File: config.mk
export PLATFORM = ihp-sg13g2
export DESIGN_NAME = mul_div_unit
export DESIGN_NICKNAME = d
export VERILOG_FILES = /design/src/rtl/mul_div_pkg.sv /design/src/rtl/mul_div_unit.sv
export SDC_FILE = /design/constraint.sdc
export NUM_CORES = 1
export LEC_CHECK = 0
export BUFFER_PORTS_ARGS = -buffer_cell sg13g2_buf_4
export CORE_UTILIZATION = 62
export CTS_CLUSTER_DIAMETER = 80
export DETAILED_ROUTE_END_ITERATION = 6
export PLACE_DENSITY_LB_ADDON = 0.25
export SLEW_MARGIN = 20
export SYNTH_ARGS = -nofsm -noshare
export SYNTH_HDL_FRONTEND = slang
export SYNTH_SLANG_ARGS = --single-unit
File: constraint.sdc
create_clock -name CLK -period 2.75 [get_ports CLK]
set_input_delay 0.1375 -clock CLK [delete_from_list [all_inputs] [get_ports CLK]]
set_output_delay 0.1375 -clock CLK [all_outputs]
set_load 0.005 [all_outputs]
File: src/rtl/mul_div_pkg.sv
// Shared encodings for the iterative multiply/divide unit: op codes, FSM states and
// the step-counter width helper.
package mul_div_pkg;

    localparam logic [2:0] OP_MULT  = 3'd0;
    localparam logic [2:0] OP_MULTU = 3'd1;
    localparam logic [2:0] OP_DIV   = 3'd2;
    localparam logic [2:0] OP_DIVU  = 3'd3;
    localparam logic [2:0] OP_MTHI  = 3'd4;
    localparam logic [2:0] OP_MTLO  = 3'd5;

    localparam logic [1:0] ST_IDLE = 2'd0;
    localparam logic [1:0] ST_CALC = 2'd1;
    localparam logic [1:0] ST_FIX  = 2'd2;

    function automatic int unsigned cnt_width(input int unsigned xlen);
        return $clog2(xlen);
    endfunction

endpackage

File: src/rtl/mul_div_unit.sv
// Iterative multiply/divide unit owning HI/LO: radix-2 shift-add multiply and restoring divide.
// Optional MUL_DIV_EARLY_OUT_EN shortens multiplies with small multipliers and divides by zero.
module mul_div_unit
    import mul_div_pkg::*;
#(
    parameter int unsigned XLEN = 32
) (
    input  logic            CLK,
    input  logic            RST_N,
    input  logic            start,
    input  logic [2:0]      op,
    input  logic [XLEN-1:0] rs,
    input  logic [XLEN-1:0] rt,
    input  logic            flush,
    output logic            busy,
    output logic            done,
    output logic [XLEN-1:0] hi,
    output logic [XLEN-1:0] lo
);

    localparam int unsigned     CntW   = cnt_width(XLEN);
    localparam logic [CntW-1:0] CntOne = CntW'(1);
    localparam logic [CntW-1:0] CntTop = CntW'(XLEN - 1);
`ifdef MUL_DIV_EARLY_OUT_EN
    localparam bit              EarlyOut = 1'b1;
    localparam logic [XLEN-1:0] One      = XLEN'(1);
`else
    localparam bit              EarlyOut = 1'b0;
`endif

    logic [1:0]      state_q, state_d;
    logic [CntW-1:0] cnt_q, cnt_d;
    logic [XLEN-1:0] acc_hi_q, acc_hi_d;  // product upper half / partial remainder
    logic [XLEN-1:0] acc_lo_q, acc_lo_d;  // multiplier+product lower half / dividend+quotient
    logic [XLEN-1:0] opb_q, opb_d;        // multiplicand / divisor magnitude
    logic            is_div_q, is_div_d;
    logic            neg_res_q, neg_res_d;
    logic            neg_rem_q, neg_rem_d;
    logic            div0_q, div0_d;
    logic [XLEN-1:0] hi_q, hi_d;
    logic [XLEN-1:0] lo_q, lo_d;
    logic            done_q, done_d;

    logic            op_mul, op_div, op_signed, rs_neg, rt_neg, div0_now;
    logic [XLEN-1:0] rs_mag, rt_mag;

    logic [XLEN:0]   add_a, add_b;
    logic            add_cin;
    logic [XLEN+1:0] add_sum;
    logic            no_borrow;

    logic            mul_done_early;
    logic [2*XLEN-1:0] prod_full, prod_res;
    logic [XLEN-1:0] quo_res, rem_res;

    always_comb begin
        op_mul    = (op == OP_MULT) || (op == OP_MULTU);
        op_div    = (op == OP_DIV) || (op == OP_DIVU);
        op_signed = (op == OP_MULT) || (op == OP_DIV);
        rs_neg    = op_signed && rs[XLEN-1];
        rt_neg    = op_signed && rt[XLEN-1];
        rs_mag    = rs_neg ? -rs : rs;
        rt_mag    = rt_neg ? -rt : rt;
        div0_now  = op_div && (rt == '0);
    end

    // Single XLEN+1-bit adder: accumulate for multiply, trial-subtract for divide.
    always_comb begin
        add_a   = '0;
        add_b   = '0;
        add_cin = 1'b0;
        if (state_q == ST_CALC) begin
            if (is_div_q) begin
                add_a   = {acc_hi_q, acc_lo_q[XLEN-1]};
                add_b   = ~{1'b0, opb_q};
                add_cin = 1'b1;
            end else begin
                add_a = {1'b0, acc_hi_q};
                add_b = acc_lo_q[0] ? {1'b0, opb_q} : '0;
            end
        end
        add_sum   = {1'b0, add_a} + {1'b0, add_b} + {{(XLEN+1){1'b0}}, add_cin};
        no_borrow = add_sum[XLEN+1];
    end

`ifdef MUL_DIV_EARLY_OUT_EN
    logic [XLEN-1:0] rest_mask;
    // Multiplier bits still unconsumed after this step sit in acc_lo_q[cnt_q:1].
    assign rest_mask      = (One << cnt_q) - One;
    assign mul_done_early = !is_div_q && (((acc_lo_q >> 1) & rest_mask) == '0);
    // Skipped steps would only have shifted right; apply them in one go.
    assign prod_full      = {acc_hi_q, acc_lo_q} >> cnt_q;
`else
    assign mul_done_early = 1'b0;
    assign prod_full      = {acc_hi_q, acc_lo_q};
`endif

    always_comb begin
        prod_res = neg_res_q ? -prod_full : prod_full;
        quo_res  = div0_q ? '1 : (neg_res_q ? -acc_lo_q : acc_lo_q);
        rem_res  = neg_rem_q ? -acc_hi_q : acc_hi_q;
    end

    always_comb begin
        state_d   = state_q;
        cnt_d     = cnt_q;
        acc_hi_d  = acc_hi_q;
        acc_lo_d  = acc_lo_q;
        opb_d     = opb_q;
        is_div_d  = is_div_q;
        neg_res_d = neg_res_q;
        neg_rem_d = neg_rem_q;
        div0_d    = div0_q;
        hi_d      = hi_q;
        lo_d      = lo_q;
        done_d    = 1'b0;

        if (flush) begin
            state_d = ST_IDLE;
        end else begin
            case (state_q)
                ST_IDLE: begin
                    if (start) begin
                        if (op == OP_MTHI) begin
                            hi_d = rs;
                        end else if (op == OP_MTLO) begin
                            lo_d = rs;
                        end else if (op_mul || op_div) begin
                            acc_hi_d  = '0;
                            acc_lo_d  = op_div ? rs_mag : rt_mag;
                            opb_d     = op_div ? rt_mag : rs_mag;
                            is_div_d  = op_div;
                            neg_res_d = rs_neg ^ rt_neg;
                            neg_rem_d = rs_neg;
                            div0_d    = div0_now;
                            cnt_d     = CntTop;
                            state_d   = ST_CALC;
                            if (EarlyOut && div0_now) begin
                                acc_hi_d = rs_mag;
                                state_d  = ST_FIX;
                            end
                        end
                    end
                end
                ST_CALC: begin
                    if (is_div_q) begin
                        acc_hi_d = no_borrow ? add_sum[XLEN-1:0] : add_a[XLEN-1:0];
                        acc_lo_d = {acc_lo_q[XLEN-2:0], no_borrow};
                    end else begin
                        acc_hi_d = add_sum[XLEN:1];
                        acc_lo_d = {add_sum[0], acc_lo_q[XLEN-1:1]};
                    end
                    // cnt_q is kept on exit: it is the number of skipped multiply shifts.
                    if ((cnt_q == '0) || mul_done_early) begin
                        state_d = ST_FIX;
                    end else begin
                        cnt_d = cnt_q - CntOne;
                    end
                end
                ST_FIX: begin
                    if (is_div_q) begin
                        hi_d = rem_res;
                        lo_d = quo_res;
                    end else begin
                        hi_d = prod_res[2*XLEN-1:XLEN];
                        lo_d = prod_res[XLEN-1:0];
                    end
                    done_d  = 1'b1;
                    state_d = ST_IDLE;
                end
                default: state_d = ST_IDLE;
            endcase
        end
    end

    always_ff @(posedge CLK or negedge RST_N) begin
        if (!RST_N) begin
            state_q   <= ST_IDLE;
            cnt_q     <= '0;
            acc_hi_q  <= '0;
            acc_lo_q  <= '0;
            opb_q     <= '0;
            is_div_q  <= 1'b0;
            neg_res_q <= 1'b0;
            neg_rem_q <= 1'b0;
            div0_q    <= 1'b0;
            hi_q      <= '0;
            lo_q      <= '0;
            done_q    <= 1'b0;
        end else begin
            state_q   <= state_d;
            cnt_q     <= cnt_d;
            acc_hi_q  <= acc_hi_d;
            acc_lo_q  <= acc_lo_d;
            opb_q     <= opb_d;
            is_div_q  <= is_div_d;
            neg_res_q <= neg_res_d;
            neg_rem_q <= neg_rem_d;
            div0_q    <= div0_d;
            hi_q      <= hi_d;
            lo_q      <= lo_d;
            done_q    <= done_d;
        end
    end

    assign busy = (state_q != ST_IDLE);
    assign done = done_q;
    assign hi   = hi_q;
    assign lo   = lo_q;

endmodule

Word level (Yosys, flattened, before mapping)
Index checks and enable logic that the tools add are counted.
- $add $sub $neg: 8
- eq/ne operators: 19
- multiplexer cells: 52
- bitwise gates (word level): 5
- reductions and logical operators: 20
- operators with widths (cell ; number):
    $mux W32 ; 26
    $pmux W32 S2 ; 4
    $mux W33 ; 4
    $neg A32 Y32 ; 4
    $mux W64 ; 1
    $neg A64 Y64 ; 1
    $add A33 B33 Y34 ; 1
    $add A34 B1 Y34 ; 1
    $not A32 Y33 ; 1
    $logic_not A32 Y1 ; 1
    $mux W5 ; 5
    $ne A2 B2 Y1 const B ; 7
    $mux W2 ; 6
    $ne A3 B3 Y1 const B ; 4
    $reduce_and A6 Y1 ; 2
    $pmux W5 S2 ; 1
    $reduce_and A5 Y1 ; 2
    $reduce_and A7 Y1 ; 1
    $eq A3 B2 Y1 const B ; 2
    $eq A3 B3 Y1 const B ; 2
    $reduce_bool A2 Y1 ; 3
    $logic_not A5 Y1 ; 1
    $sub A5 B1 Y5 const B ; 1
    $logic_or A1 B1 Y1 ; 4
    other kinds (12) ; 19
- register bits: 172
- bits of input ports: 71
- output and inout bits: 66
- word-level logic and storage cells: 116

Depth between registers and ports, before layout
Gate-level depths: netlist of the first run.
- depth after elaboration: 10
- gate-level depth with buffers: 22
- mapped depth without buffers: 13

Least setup slack after synthesis of the first run
Ideal clock, no wire load.
- path type: reg-to-reg
- start point: register acc_lo_q[0]
- end point: register hi_q[29], in the netlist hi[29]
- setup time: 0.139 ns
- arrival: 2.367 ns
- required time: 2.611 ns
- path slack: 0.244 ns
- stages on the path, launching flop included: 20
- path buffers: 7
- period minus slack after synthesis: 2.506 ns
- cells stage by stage: dfrbpq_1 -> buf_8 -> buf_16 -> or4_1 -> buf_4 -> or4_1 -> buf_4 -> nor4_2 -> nand2_2 -> or4_1 -> o21ai_1 -> buf_8 -> and2_2 -> buf_8 -> and2_2 -> buf_8 -> nand4_1 -> o21ai_1 -> xnor2_1 -> a221oi_1
- cells in the longest elaborated chain, start to end: 4
- RTL lines (what ; line ; text):
    start: declaration ; mul_div_unit.sv:34 ; logic [XLEN-1:0] acc_lo_q, acc_lo_d;
    start signal: assignment ; mul_div_unit.sv:194 ; acc_lo_q <= acc_lo_d;
    $neg A64 Y64 ; mul_div_unit.sv:99 ; prod_res = neg_res_q ? -prod_full : prod_full;
    $mux W64 ; mul_div_unit.sv:99 ;
    $mux W32 ; mul_div_unit.sv:161 ; if (is_div_q) begin
    $pmux W32 S2 ; mul_div_unit.sv:121 ; case (state_q)
    end signal: assignment ; mul_div_unit.sv:200 ; hi_q <= hi_d;
    end: declaration ; mul_div_unit.sv:40 ; logic [XLEN-1:0] hi_q, hi_d;
Every way passes these cells.
A chain may end at the register's enable or synchronous reset.

Final worst setup path of the first run
- start point: register acc_lo_q[0]
- end point: register acc_hi_q[5]
- cells in the longest elaborated chain, start to end: 8
- RTL lines (what ; line ; text):
    $mux W32 * ; mul_div_unit.sv:79 ; add_b = acc_lo_q[0] ? {1'b0, opb_q} : '0;
    $mux W33 * ; mul_div_unit.sv:73 ; if (is_div_q) begin
    $mux W33 * ; mul_div_unit.sv:72 ; if (state_q == ST_CALC) begin
    $add A33 B33 Y34 * ; mul_div_unit.sv:82 ; add_sum = {1'b0, add_a} + {1'b0, add_b} + {{(XLEN+1){1'b0}}, add_cin};
    $add A34 B1 Y34 * ; mul_div_unit.sv:82 ;
    $mux W32 ; mul_div_unit.sv:147 ; acc_hi_d = no_borrow ? add_sum[XLEN-1:0] : add_a[XLEN-1:0];
    $mux W32 * ; mul_div_unit.sv:146 ; if (is_div_q) begin
    $pmux W32 S2 * ; mul_div_unit.sv:121 ;
    end signal: assignment ; mul_div_unit.sv:193 ; acc_hi_q <= acc_hi_d;
    end: declaration ; mul_div_unit.sv:33 ; logic [XLEN-1:0] acc_hi_q, acc_hi_d;
Mark *: on every way between the ends. The rest lies on a longest branch, timed or not.

==> qor.csv, run 1 <==
metric,value,unit
path_clk_slew,0.03,ns
fin_worst_skew,0.0113,ns
leakagePower,1.03,uW
drc,0,
drv_cap,0,
antenna_found_initial,0,
grt_max_degree,17,
ir_drop,12000,uV
max_freq,377,MHz
clock_latency,0.38,ns
h-tree-depth,5,
routedWlPerCell,31.2,um
initialDrtViolationCount,1508,
violations,fanout limit,
tightest_slew,0.508,ns
dieArea,61800,sq um
area_delta_synth_final,12.5,%
synthCells,2203,
cellPowerDensity,309,nW/um^2
via_per_inst,7.10,
hold_violations,0,
vias,17100,
status,"finished, violations left",
finalSetupViolations,0,
ys.flop_type,dfrbpq_1,
cts_tree,done,
hpwlAfterDp,61100,um
fillers,2208,
core_area,45100,sq um
maxSlewViolCount,0,
crit_arrival,2.90,ns
routed.top_layer,Metal5,
ys_ff_latch,172,
core.rowCount,56,
synth_nets,2274,
diodes,0,
wl_metal3,33300,um
die_h,249,um
start_util,0.628,
synth_common_cells,"247 x nand2_1, 247 x o21ai_1, 226 x buf_1, 216 x a21oi_1, 172 x dfrbpq_1",
synth_cell_types,35,
totalWireLength,75300,um
critPathMaxFanout,8,
netlist_top_cells_area,"dfrbpq_1 30%, o21ai_1 7.9%, a21oi_1 6.9%, nand2_1 6.3%, mux2_1 5.8%",
grtUsageTotal,0.157,
hold_path.class,input port to register,
wl_metal4,7960,um
ant_nets,0,
start_kind,register,
tap_cells,0,
yosys.area.top_type,dfrbpq_1,
synth_area,28300,sq um
grt_pass1_wl,113000,um
clock_sinks,172,
grt_overflow,0,
yosys_warnings,1,
drt-metal2-wl,33800,um
nNetsFinal,2474,
cts_buffers,49,
crit_required,3.00,ns
drive_gt1_frac,0.0957,
finalCritPeriodShare,0.964,
clockBufferDepth,3,
drv_fanout,1,
critPathKind,register to register,
cp-end-kind,register,
syn_avg_cell_area,12.9,sq um
post-route-util,0.706,
fp.dieW,249,um
root_buffer,buf_8,
port_buffers,136,
holdWs,0.0213,ns
grt_pass1_vias,15800,
rsz0062_at_grt,true,
seq_area_frac_synth,0.298,
period_needed,2.65,ns
gp_congestion,0.559,
synth_top_area_frac,0.298,
ios,137,
maxSlewHeadroom,0.797,
dr.pass1.iters,5,
-- cell families after synthesis --
| logic type | count (synthesis) | share of synthesized area |
|---|---|---|
| mux | 91 | 0.0583 |
| xor+xnor | 170 | 0.0872 |
| simple gates | 780 | 0.236 |
| compound gates | 616 | 0.217 |
| buf+inv | 374 | 0.103 |
| flops | 172 | 0.298 |
-- flip-flops by register name, summed over array words and instances, names as in the netlist --
signal / flops
acc_hi_q: 32
acc_lo_q: 32
cnt_q: 5
div0_q: 1
done: 1
hi: 32
is_div_q: 1
lo: 32
neg_rem_q: 1
neg_res_q: 1
opb_q: 32
state_q: 2
-- routing by layer --
metal   vias to the layer above  GRT usage
Metal1                     7996          -
Metal2                     7902      0.382
Metal3                     1201      0.249
Metal4                       34     0.0138
Metal5                        -          0
-- metrics by stage --
stage | std cells | setup TNS [ns] | setup slack, ns | instance area [sq um] | power, uW
6_report | 2413 | 0 | 0.0988 | 31900 | 9830
3_3_place_gp | 2334 | 0 | 0.119 | 30000 | 7020
5_1_grt | 2413 | -0.0196 | -0.0138 | 31900 | 10200
2_1_floorplan | 2203 | 0 | 0.244 | 28300 | 6180
3_5_place_dp | 2334 | 0 | 0.0191 | 30000 | 7110
4_1_cts | 2406 | 0 | 0.00777 | 31700 | 9750
-- timing repair --
action,4_1_cts,5_1_grt
setup buffers,0,4
setup endpoints to repair,0,32
endpoints found under the hold margin,10,3
hold buffers,11,3
resized for setup,0,10
-- cell usage in the layout, fill, tap and decap left out, types with 44 or more instances in the layout --
cell type	synthesis	final
a22oi_1	44	44
a21oi_1	216	215
inv_1	87	99
nand2_1	247	247
xor2_1	65	65
a21o_1	57	57
buf_1	226	256
mux2_1	91	91
dfrbpq_1	172	172
nor2_1	148	147
buf_4	16	139
nor2b_1	50	50
xnor2_1	105	105
nor3_1	80	80
nand3_1	54	54
and2_1	45	45
o21ai_1	247	247
a221oi_1	52	52
nand2b_1	44	44
-- final cells by class --
type                            count  area (sq um)  share of cell area
Clock buffer                       49          1500              0.0472
Multi-Input combinational cell   1657         17000               0.534
Timing Repair Buffer              436          4390               0.138
Sequential cell                   172          8430               0.264
Clock inverter                     12          65.3             0.00205
Inverter                           87           474              0.0149
-- final timing paths --
check	from	endpoint	slack [ns]	cells past startpoint
min in group asynchronous	RST_N	neg_rem_q	0.13	2
hold / removal	rs[19]	lo[19]	0.02	3
setup / recovery	acc_lo_q[0]	acc_hi_q[5]	0.1	17
hold reg to reg	lo[0]	lo[0]	0.28	2
max in group asynchronous	RST_N	hi[26]	1.89	5
setup reg to reg	acc_lo_q[0]	acc_hi_q[5]	0.1	17
-- where the power goes --
part           switching, uW  internal, uW  total (uW)
sequential               427          4060        4490
clock                    910          1740        2650
combinational           1500          1190        2690
total                   2840          6990        9830
-- worst max-delay path, cell delays in order (launching register included) --
cell	delay, ns
dfrbpq_1	0.25
buf_2	0.17
buf_2	0.12
nand3_1	0.09
o21ai_1	0.19
o21ai_1	0.16
and3_1	0.11
a221oi_1	0.14
buf_2	0.13
a21o_1	0.15
a21o_1	0.16
a221oi_1	0.12
nor2_2	0.15
buf_2	0.17
buf_1	0.15
mux2_1	0.18
a21oi_1	0.08
a21oi_1	0.04
Power figures use the tool's default switching activity.
==> run 2, diff against run 1 <==
--- a/config.mk
+++ b/config.mk
@@ -6,10 +6,12 @@
 export NUM_CORES = 1
 export LEC_CHECK = 0
 export BUFFER_PORTS_ARGS = -buffer_cell sg13g2_buf_4
-export CORE_UTILIZATION = 62
+export CELL_PAD_IN_SITES_DETAIL_PLACEMENT = 1
+export CELL_PAD_IN_SITES_GLOBAL_PLACEMENT = 2
+export CORE_UTILIZATION = 39
 export CTS_CLUSTER_DIAMETER = 80
 export DETAILED_ROUTE_END_ITERATION = 6
-export PLACE_DENSITY_LB_ADDON = 0.25
+export PLACE_DENSITY = 0.9
 export SLEW_MARGIN = 20
 export SYNTH_ARGS = -nofsm -noshare
 export SYNTH_HDL_FRONTEND = slang
==> run 2 against run 1 <==
Against the previous run:
- the run still ends with fanout limit unresolved
- combinational power increased by 5%
- worst hold slack improved by 0.0051 ns
- fmax up 1.2%
- sequential cell count unchanged
- non-clock buffer count increased by 22
- sequential power about the same
- global-route usage shrank 3.8 points
- setup slack better by 0.031 ns
- clock-buffer cell count unchanged
- cell count increased by 0.91%
- wire length increased by 15%
- first-iteration DRC count down 16%
==> qor.csv, run 2 (synthesized netlist as in run 1, its figures left out) <==
metric,value,unit,change
status,"finished, violations left",,
violations,fanout limit,,
gp_congestion,0.522,,-6.6%
maxSlewViolCount,0,,unchanged
dieArea,92700,sq um,+50%
crit_required,2.99,ns,about the same
reg2reg_from,acc_lo_q[0],,
critPathMaxFanout,8,,unchanged
ir_drop,5660,uV,-53%
crit_arrival,2.86,ns,-0.04 ns
totalWireLength,86800,um,+15%
path_clk_slew,0.03,ns,about the same
pwr-share-comb,0.283,,+0.009
r2r_cells,17,,unchanged
leakagePower,2.38,uW,+130%
grt_pass1_wl,128000,um,+13%
dp_slack,0.0376,ns,+0.0185 ns
start_kind,register,,
routedWlPerCell,35.6,um,+14%
crit_chain,buf_2 > buf_2 > nand3_1 > o21ai_1 > a221oi_1 > buf_1 > o21ai_1 > a221oi_1 > nor4_2 > a21o_1 > a221oi_1 > buf_4 > or2_1 > buf_4 > nor2_1 > nor4_1 > a21oi_1,,
crit_top_cell,a221oi_1,,
wl_metal3,39100,um,+17%
final_common_cell,buf_1,,
cp-end-kind,register,,
grtUsageTotal,0.120,,-0.0377
crit_path_max_incr_delay,0.26,ns,about the same
drive_gt1_frac,0.0986,,+0.00283
hold_path.class,input port to register,,
start_util,0.398,,-0.230
clockBufferDepth,3,,unchanged
core_area,71100,sq um,+58%
grt_overflow,0,,unchanged
dp.cells,2353,,+0.81%
final_cell_mix,"272 x buf_1, 247 x nand2_1, 247 x o21ai_1, 216 x a21oi_1, 171 x dfrbpq_1",,
reg2reg_slack,0.13,ns,+0.03 ns
fin_worst_skew,0.0149,ns,+0.00359 ns
min_to,hi[4],,
antenna_found_initial,0,,unchanged
tap_cells,0,,unchanged
drv_fanout,1,,unchanged
ant_nets,0,,unchanged
maxSlewHeadroom,0.779,,-0.0189
post-route-util,0.451,,-0.255
vias,16900,,-1.5%
port_buffers,136,,unchanged
switching_share,0.296,,+0.00698
drv_cap,0,,unchanged
clock_sinks,172,,unchanged
area_delta_synth_final,13.4,%,
drt-metal2-wl,43400,um,+29%
finalSetupViolations,0,,unchanged
core.rowCount,70,,+25%
hold_depth,3,,unchanged
cts_buffers,49,,unchanged
p_int,7030,uW,+0.49%
period_needed,2.62,ns,-0.0312 ns
critPathKind,register to register,,
switching_power,2950,uW,+4.0%
h-tree-depth,5,,unchanged
fp.dieW,304,um,+22%
via_per_inst,6.93,,-2.4%
tightest_slew,0.555,ns,+0.0474 ns
initialDrtViolationCount,1260,,-16%
worst_slack,0.130,ns,+0.0312 ns
startpoint,acc_lo_q[0],,
max_freq,382,MHz,+1.2%
p_clk_frac,0.269,,about the same
hold_start,rs[4],,
grt_max_degree,17,,unchanged
cts_tree,done,,
dr.pass1.iters,5,,unchanged
hold_violations,0,,unchanged
seq_power_share,0.448,,-0.008
clock_latency,0.39,ns,about the same
final_cell_count_no_fill,2435,,+0.91%
nNetsFinal,2496,,+0.89%
drc,0,,unchanged
finalCritPeriodShare,0.953,,-0.0113
diodes,0,,unchanged
hpwlAfterDp,71500,um,+17%
root_buffer,buf_8,,
critPathSlowestCell,a221oi_1,,
cellPowerDensity,311,nW/um^2,+0.74%
regToRegEndpoint,acc_hi_q[12],,
fin_setup_tns,0,ns,unchanged
die_h,304,um,+22%
grt_pass1_vias,16600,,+5.1%
wl_metal4,4240,um,-47%
holdWs,0.0264,ns,+0.00506 ns
ios,137,,unchanged
fillers,5174,,+130%
==> run 2: cell types whose count changed in the layout (fill, tap and decap cells not counted), sizes merged <==
cell	previous run	this run
dlygate4sd3	14	12
buf	471	495
==> run 2: cell type report <==
type / count / area [sq um] / share of cell area
multi-input combinational: 1657 / 17000 / 0.530
sequential: 172 / 8430 / 0.263
timing repair buffer: 458 / 4620 / 0.144
clock buffer: 49 / 1500 / 0.0469
inverter: 87 / 474 / 0.0148
clock inverter: 12 / 65.3 / 0.00203
==> run 2: worst max-delay path: cells and delay by family, from the launching register on <==
kind            cells  cell delay, ns
buf+inv             5            0.76
flops               1            0.21
simple gates        5            0.50
compound gates      7            1.02
==> run 2: worst max path at each step <==
stage               slack (ns)  depth (start not counted)            to
floorplan                 0.24                         19        hi[29]
global placement          0.11                         16  acc_hi_q[19]
detailed placement        0.04                         16  acc_hi_q[19]
CTS                       0.01                         16  acc_hi_q[19]
global route             -0.05                         17  acc_hi_q[12]
finish                    0.13                         17  acc_hi_q[12]
==> run 2: what timing repair did <==
item                                   in CTS  in global routing
hold buffers                                9                  3
setup endpoints to repair                   0                 31
endpoints found under the hold margin      11                  2
gates resized for setup                     0                 14
setup buffers                               0                  9
==> run 2: metrics by stage <==
| stage | total power (uW) | area (sq um) |
|---|---|---|
| floorplan | 6180 | 28300 |
| finish | 9980 | 32100 |
| CTS | 9920 | 31900 |
| detailed placement | 7240 | 30200 |
| global placement | 7160 | 30200 |
| global route | 10400 | 32100 |
==> run 2: power by group through the flow <==
stage          logic, uW  registers [uW]  clock network [uW]
2_1_floorplan       2000            4180                   0
3_3_place_gp        2680            4470                   0
3_5_place_dp        2750            4490                   0
4_1_cts             2780            4470                2670
5_1_grt             3070            4530                2800
6_report            2820            4470                2680
==> run 2: metal layers <==
metal   share of wire  vias up  GRT usage
Metal5        0.00024        -          0
Metal4          0.049        6    0.00541
Metal3           0.45      585      0.193
Metal2           0.50     8232      0.291
Metal1              -     8045          -
==> run 3, diff against run 2 <==
--- a/config.mk
+++ b/config.mk
@@ -5,13 +5,15 @@
 export SDC_FILE = /design/constraint.sdc
 export NUM_CORES = 1
 export LEC_CHECK = 0
+export ABC_AREA = 1
 export BUFFER_PORTS_ARGS = -buffer_cell sg13g2_buf_4
 export CELL_PAD_IN_SITES_DETAIL_PLACEMENT = 1
 export CELL_PAD_IN_SITES_GLOBAL_PLACEMENT = 2
-export CORE_UTILIZATION = 39
+export CORE_UTILIZATION = 37
 export CTS_CLUSTER_DIAMETER = 80
 export DETAILED_ROUTE_END_ITERATION = 6
-export PLACE_DENSITY = 0.9
+export GPL_TIMING_DRIVEN = 1
+export PLACE_DENSITY = 0.89
 export SLEW_MARGIN = 20
 export SYNTH_ARGS = -nofsm -noshare
 export SYNTH_HDL_FRONTEND = slang
==> constraint.sdc (replaced) <==
create_clock -name CLK -period 2.77 [get_ports CLK]
set_input_delay 0.1385 -clock CLK [delete_from_list [all_inputs] [get_ports CLK]]
set_output_delay 0.1385 -clock CLK [all_outputs]
set_load 0.005 [all_outputs]
==> run 3 against run 2 <==
Against the previous run:
- the run ends with fanout limit, setup timing unresolved
- global-route usage decreased by 0.11 points
- sequential share of layout area decreased by 0.55 points
- first-iteration DRC count rose by 1.1%
- fmax shrank 19%
- critical endpoint is now hi[26]
- critical path depth is 16 higher
==> qor.csv, run 3 <==
metric,value,unit,change
diodes,0,,unchanged
critPathSlowestCell,dfrbpq_2,,
drv_fanout,1,,unchanged
clock_sinks,172,,unchanged
cts_tree,done,,
crit_path_max_incr_delay,0.19,ns,-0.07 ns
ios,137,,unchanged
seq_area_frac_synth,0.341,,+0.0437
synth_xor_area_frac,0.0600,,-0.0272
start_kind,register,,
violations,"fanout limit, setup timing",,
finalCritPeriodShare,1.16,,+0.212
clockBufferDepth,3,,unchanged
clock_latency,0.38,ns,about the same
max_freq,310,MHz,-19%
seq_power_share,0.448,,about the same
drv_cap,0,,unchanged
period_needed,3.23,ns,+0.606 ns
final_cell_mix,"513 x buf_1, 248 x inv_1, 220 x o21ai_1, 205 x a21oi_1, 196 x nand2_1",,
crit_arrival,3.47,ns,+0.61 ns
critPathMaxFanout,4,,-4
start_util,0.378,,-0.0198
drive_gt1_frac,0.172,,+0.0731
totalWireLength,81300,um,-6.3%
drc,0,,unchanged
switching_power,2890,uW,-2.0%
cellPowerDensity,302,nW/um^2,-2.8%
dp_slack,-0.490,ns,-0.528 ns
root_buffer,buf_8,,
synthCells,2056,,-6.7%
path_clk_slew,0.03,ns,about the same
crit_top_cell,nand2_2,,
nNetsFinal,2723,,+9.1%
p_clk_frac,0.266,,-0.003
cp-end-kind,register,,
yosys.area.top_type,dfrbpq_1,,
hold_path.class,input port to register,,
grt_max_degree,17,,unchanged
synth_area,24700,sq um,-13%
vias,16800,,-0.25%
ir_drop,5470,uV,-3.3%
gp_congestion,0.520,,-0.35%
synth_most_common_cell,nand2_1,,
crit_required,3.01,ns,+0.02 ns
final_cell_count_no_fill,2662,,+9.3%
hold_violations,0,,unchanged
core_area,65300,sq um,-8.2%
syn_avg_cell_area,12.0,sq um,-6.5%
critPathKind,register to register,,
synth_comb_area_leader,compound AO/OA/AOI/OAI gates,,
synth_cell_types,34,,-2.9%
area_delta_synth_final,32.9,%,
grt_overflow,0,,unchanged
netlist_top_cells_area,"dfrbpq_1 34%, a21oi_1 8.5%, o21ai_1 8.1%, nand2_1 8.0%, a22oi_1 6.2%",,
initialDrtViolationCount,1274,,+1.1%
maxSlewViolCount,0,,unchanged
grtUsageTotal,0.119,,-0.00112
die_h,293,um,-3.6%
rsz0062_at_grt,true,,
finalSetupViolations,77,,+77
final_common_cell,buf_1,,
port_buffers,136,,unchanged
p_int,7030,uW,about the same
maxSlewHeadroom,0.816,,+0.0370
synth_compound_area_frac,0.249,,+0.0315
cts_buffers,49,,unchanged
power,9920,uW,-0.61%
synthSimpleGateAreaFrac,0.231,,-0.00511
dp.cells,2498,,+6.2%
h-tree-depth,5,,unchanged
core.rowCount,67,,-4.3%
synth_top_area_frac,0.341,,+0.0437
leakagePower,1.93,uW,-19%
ys.flop_type,dfrbpq_1,,
synth_nets,2127,,-6.5%
hpwlAfterDp,64000,um,-11%
pwr-share-comb,0.286,,+0.003
tap_cells,0,,unchanged
dieArea,86000,sq um,-7.2%
via_per_inst,6.32,,-8.8%
status,"finished, violations left",,
ant_nets,0,,unchanged
switching_share,0.292,,-0.00417
grt_pass1_vias,16500,,-0.86%
ys_ff_latch,172,,unchanged
fp.dieW,293,um,-3.6%
synthMuxAreaShare,0.000735,,-0.0576
tightest_slew,0.463,ns,-0.0928 ns
fin_worst_skew,0.00825,ns,-0.00665 ns
post-route-util,0.503,,+0.0514
yosys_warnings,1,,unchanged
antenna_found_initial,0,,unchanged
synth_common_cells,"271 x nand2_1, 257 x inv_1, 230 x a21oi_1, 220 x o21ai_1, 192 x nor2_1",,
fillers,4928,,-4.8%
worst_slack,-0.456,ns,-0.586 ns
grt_pass1_wl,120000,um,-6.5%
routedWlPerCell,30.5,um,-14%
dr.pass1.iters,5,,unchanged
run 3: cells by family (layout without fill, tap and decap cells):
group,count (synthesis),count (layout)
AND/OR/NAND/NOR,700,700
AO/OA/AOI/OAI,629,629
buffers and inverters,452,1058
flip-flops,172,172
XOR/XNOR,102,102
multiplexers,1,1
run 3: cell type report:
cell class                      count  area [sq um]  area share
Sequential cell                   172          8440       0.257
Clock buffer                       49          1500      0.0458
Inverter                          267          1560      0.0475
Timing Repair Buffer              730          7290       0.222
Multi-Input combinational cell   1432         14000       0.426
Clock inverter                     12          65.3     0.00199
run 3: critical path: cells and delay by family, from the launching register on:
kind,cells,cell delay (ns)
simple gates,25,2.30
buf+inv,5,0.29
flops,1,0.19
compound gates,3,0.30
run 3: routing by layer:
metal   vias up  GRT usage  wire (um)
Metal1     8147          -          -
Metal2     8045      0.300      42800
Metal3      627      0.182      34100
Metal4        6    0.00447       4440
Metal5        -          0         21
run 3: what timing repair did:
action,4_1_cts,5_1_grt
endpoints found under the setup margin,73,84
endpoints found under the hold margin,33,2
setup buffers,10,79
hold buffers,25,2
resized for setup,51,156
pin swaps,7,90
run 3: final timing paths:
check / cells past startpoint / start / slack, ns / endpoint
min reg2reg: 2 / neg_rem_q / 0.30 / neg_rem_q
max reg2reg: 33 / acc_lo_q[0] / -0.46 / hi[26]
max in group asynchronous: 5 / RST_N / 1.53 / acc_hi_q[18]
min: 3 / rs[26] / 0.03 / hi[26]
max: 33 / acc_lo_q[0] / -0.46 / hi[26]
min in group asynchronous: 2 / RST_N / 0.39 / lo[21]
run 3: stage by stage:
step	setup TNS (ns)	hold slack [ns]	cell area (sq um)
finish	-19.09	0.0259	32800
global route	-39.71	0.0136	32800
CTS	-17.50	0.000145	31400
detailed placement	-29.50	0.286	29100
global placement	-18.16	0.284	29100
floorplan	-4.56	0.194	25000
run 3: power by group through the flow:
stage / combinational (uW) / clock (uW) / sequential, uW
after floorplan: 1530 / 0 / 4250
after CTS: 2620 / 2620 / 4440
after global routing: 3100 / 2750 / 4500
final: 2840 / 2630 / 4450
after global placement: 2430 / 0 / 4440
after detailed placement: 2530 / 0 / 4460
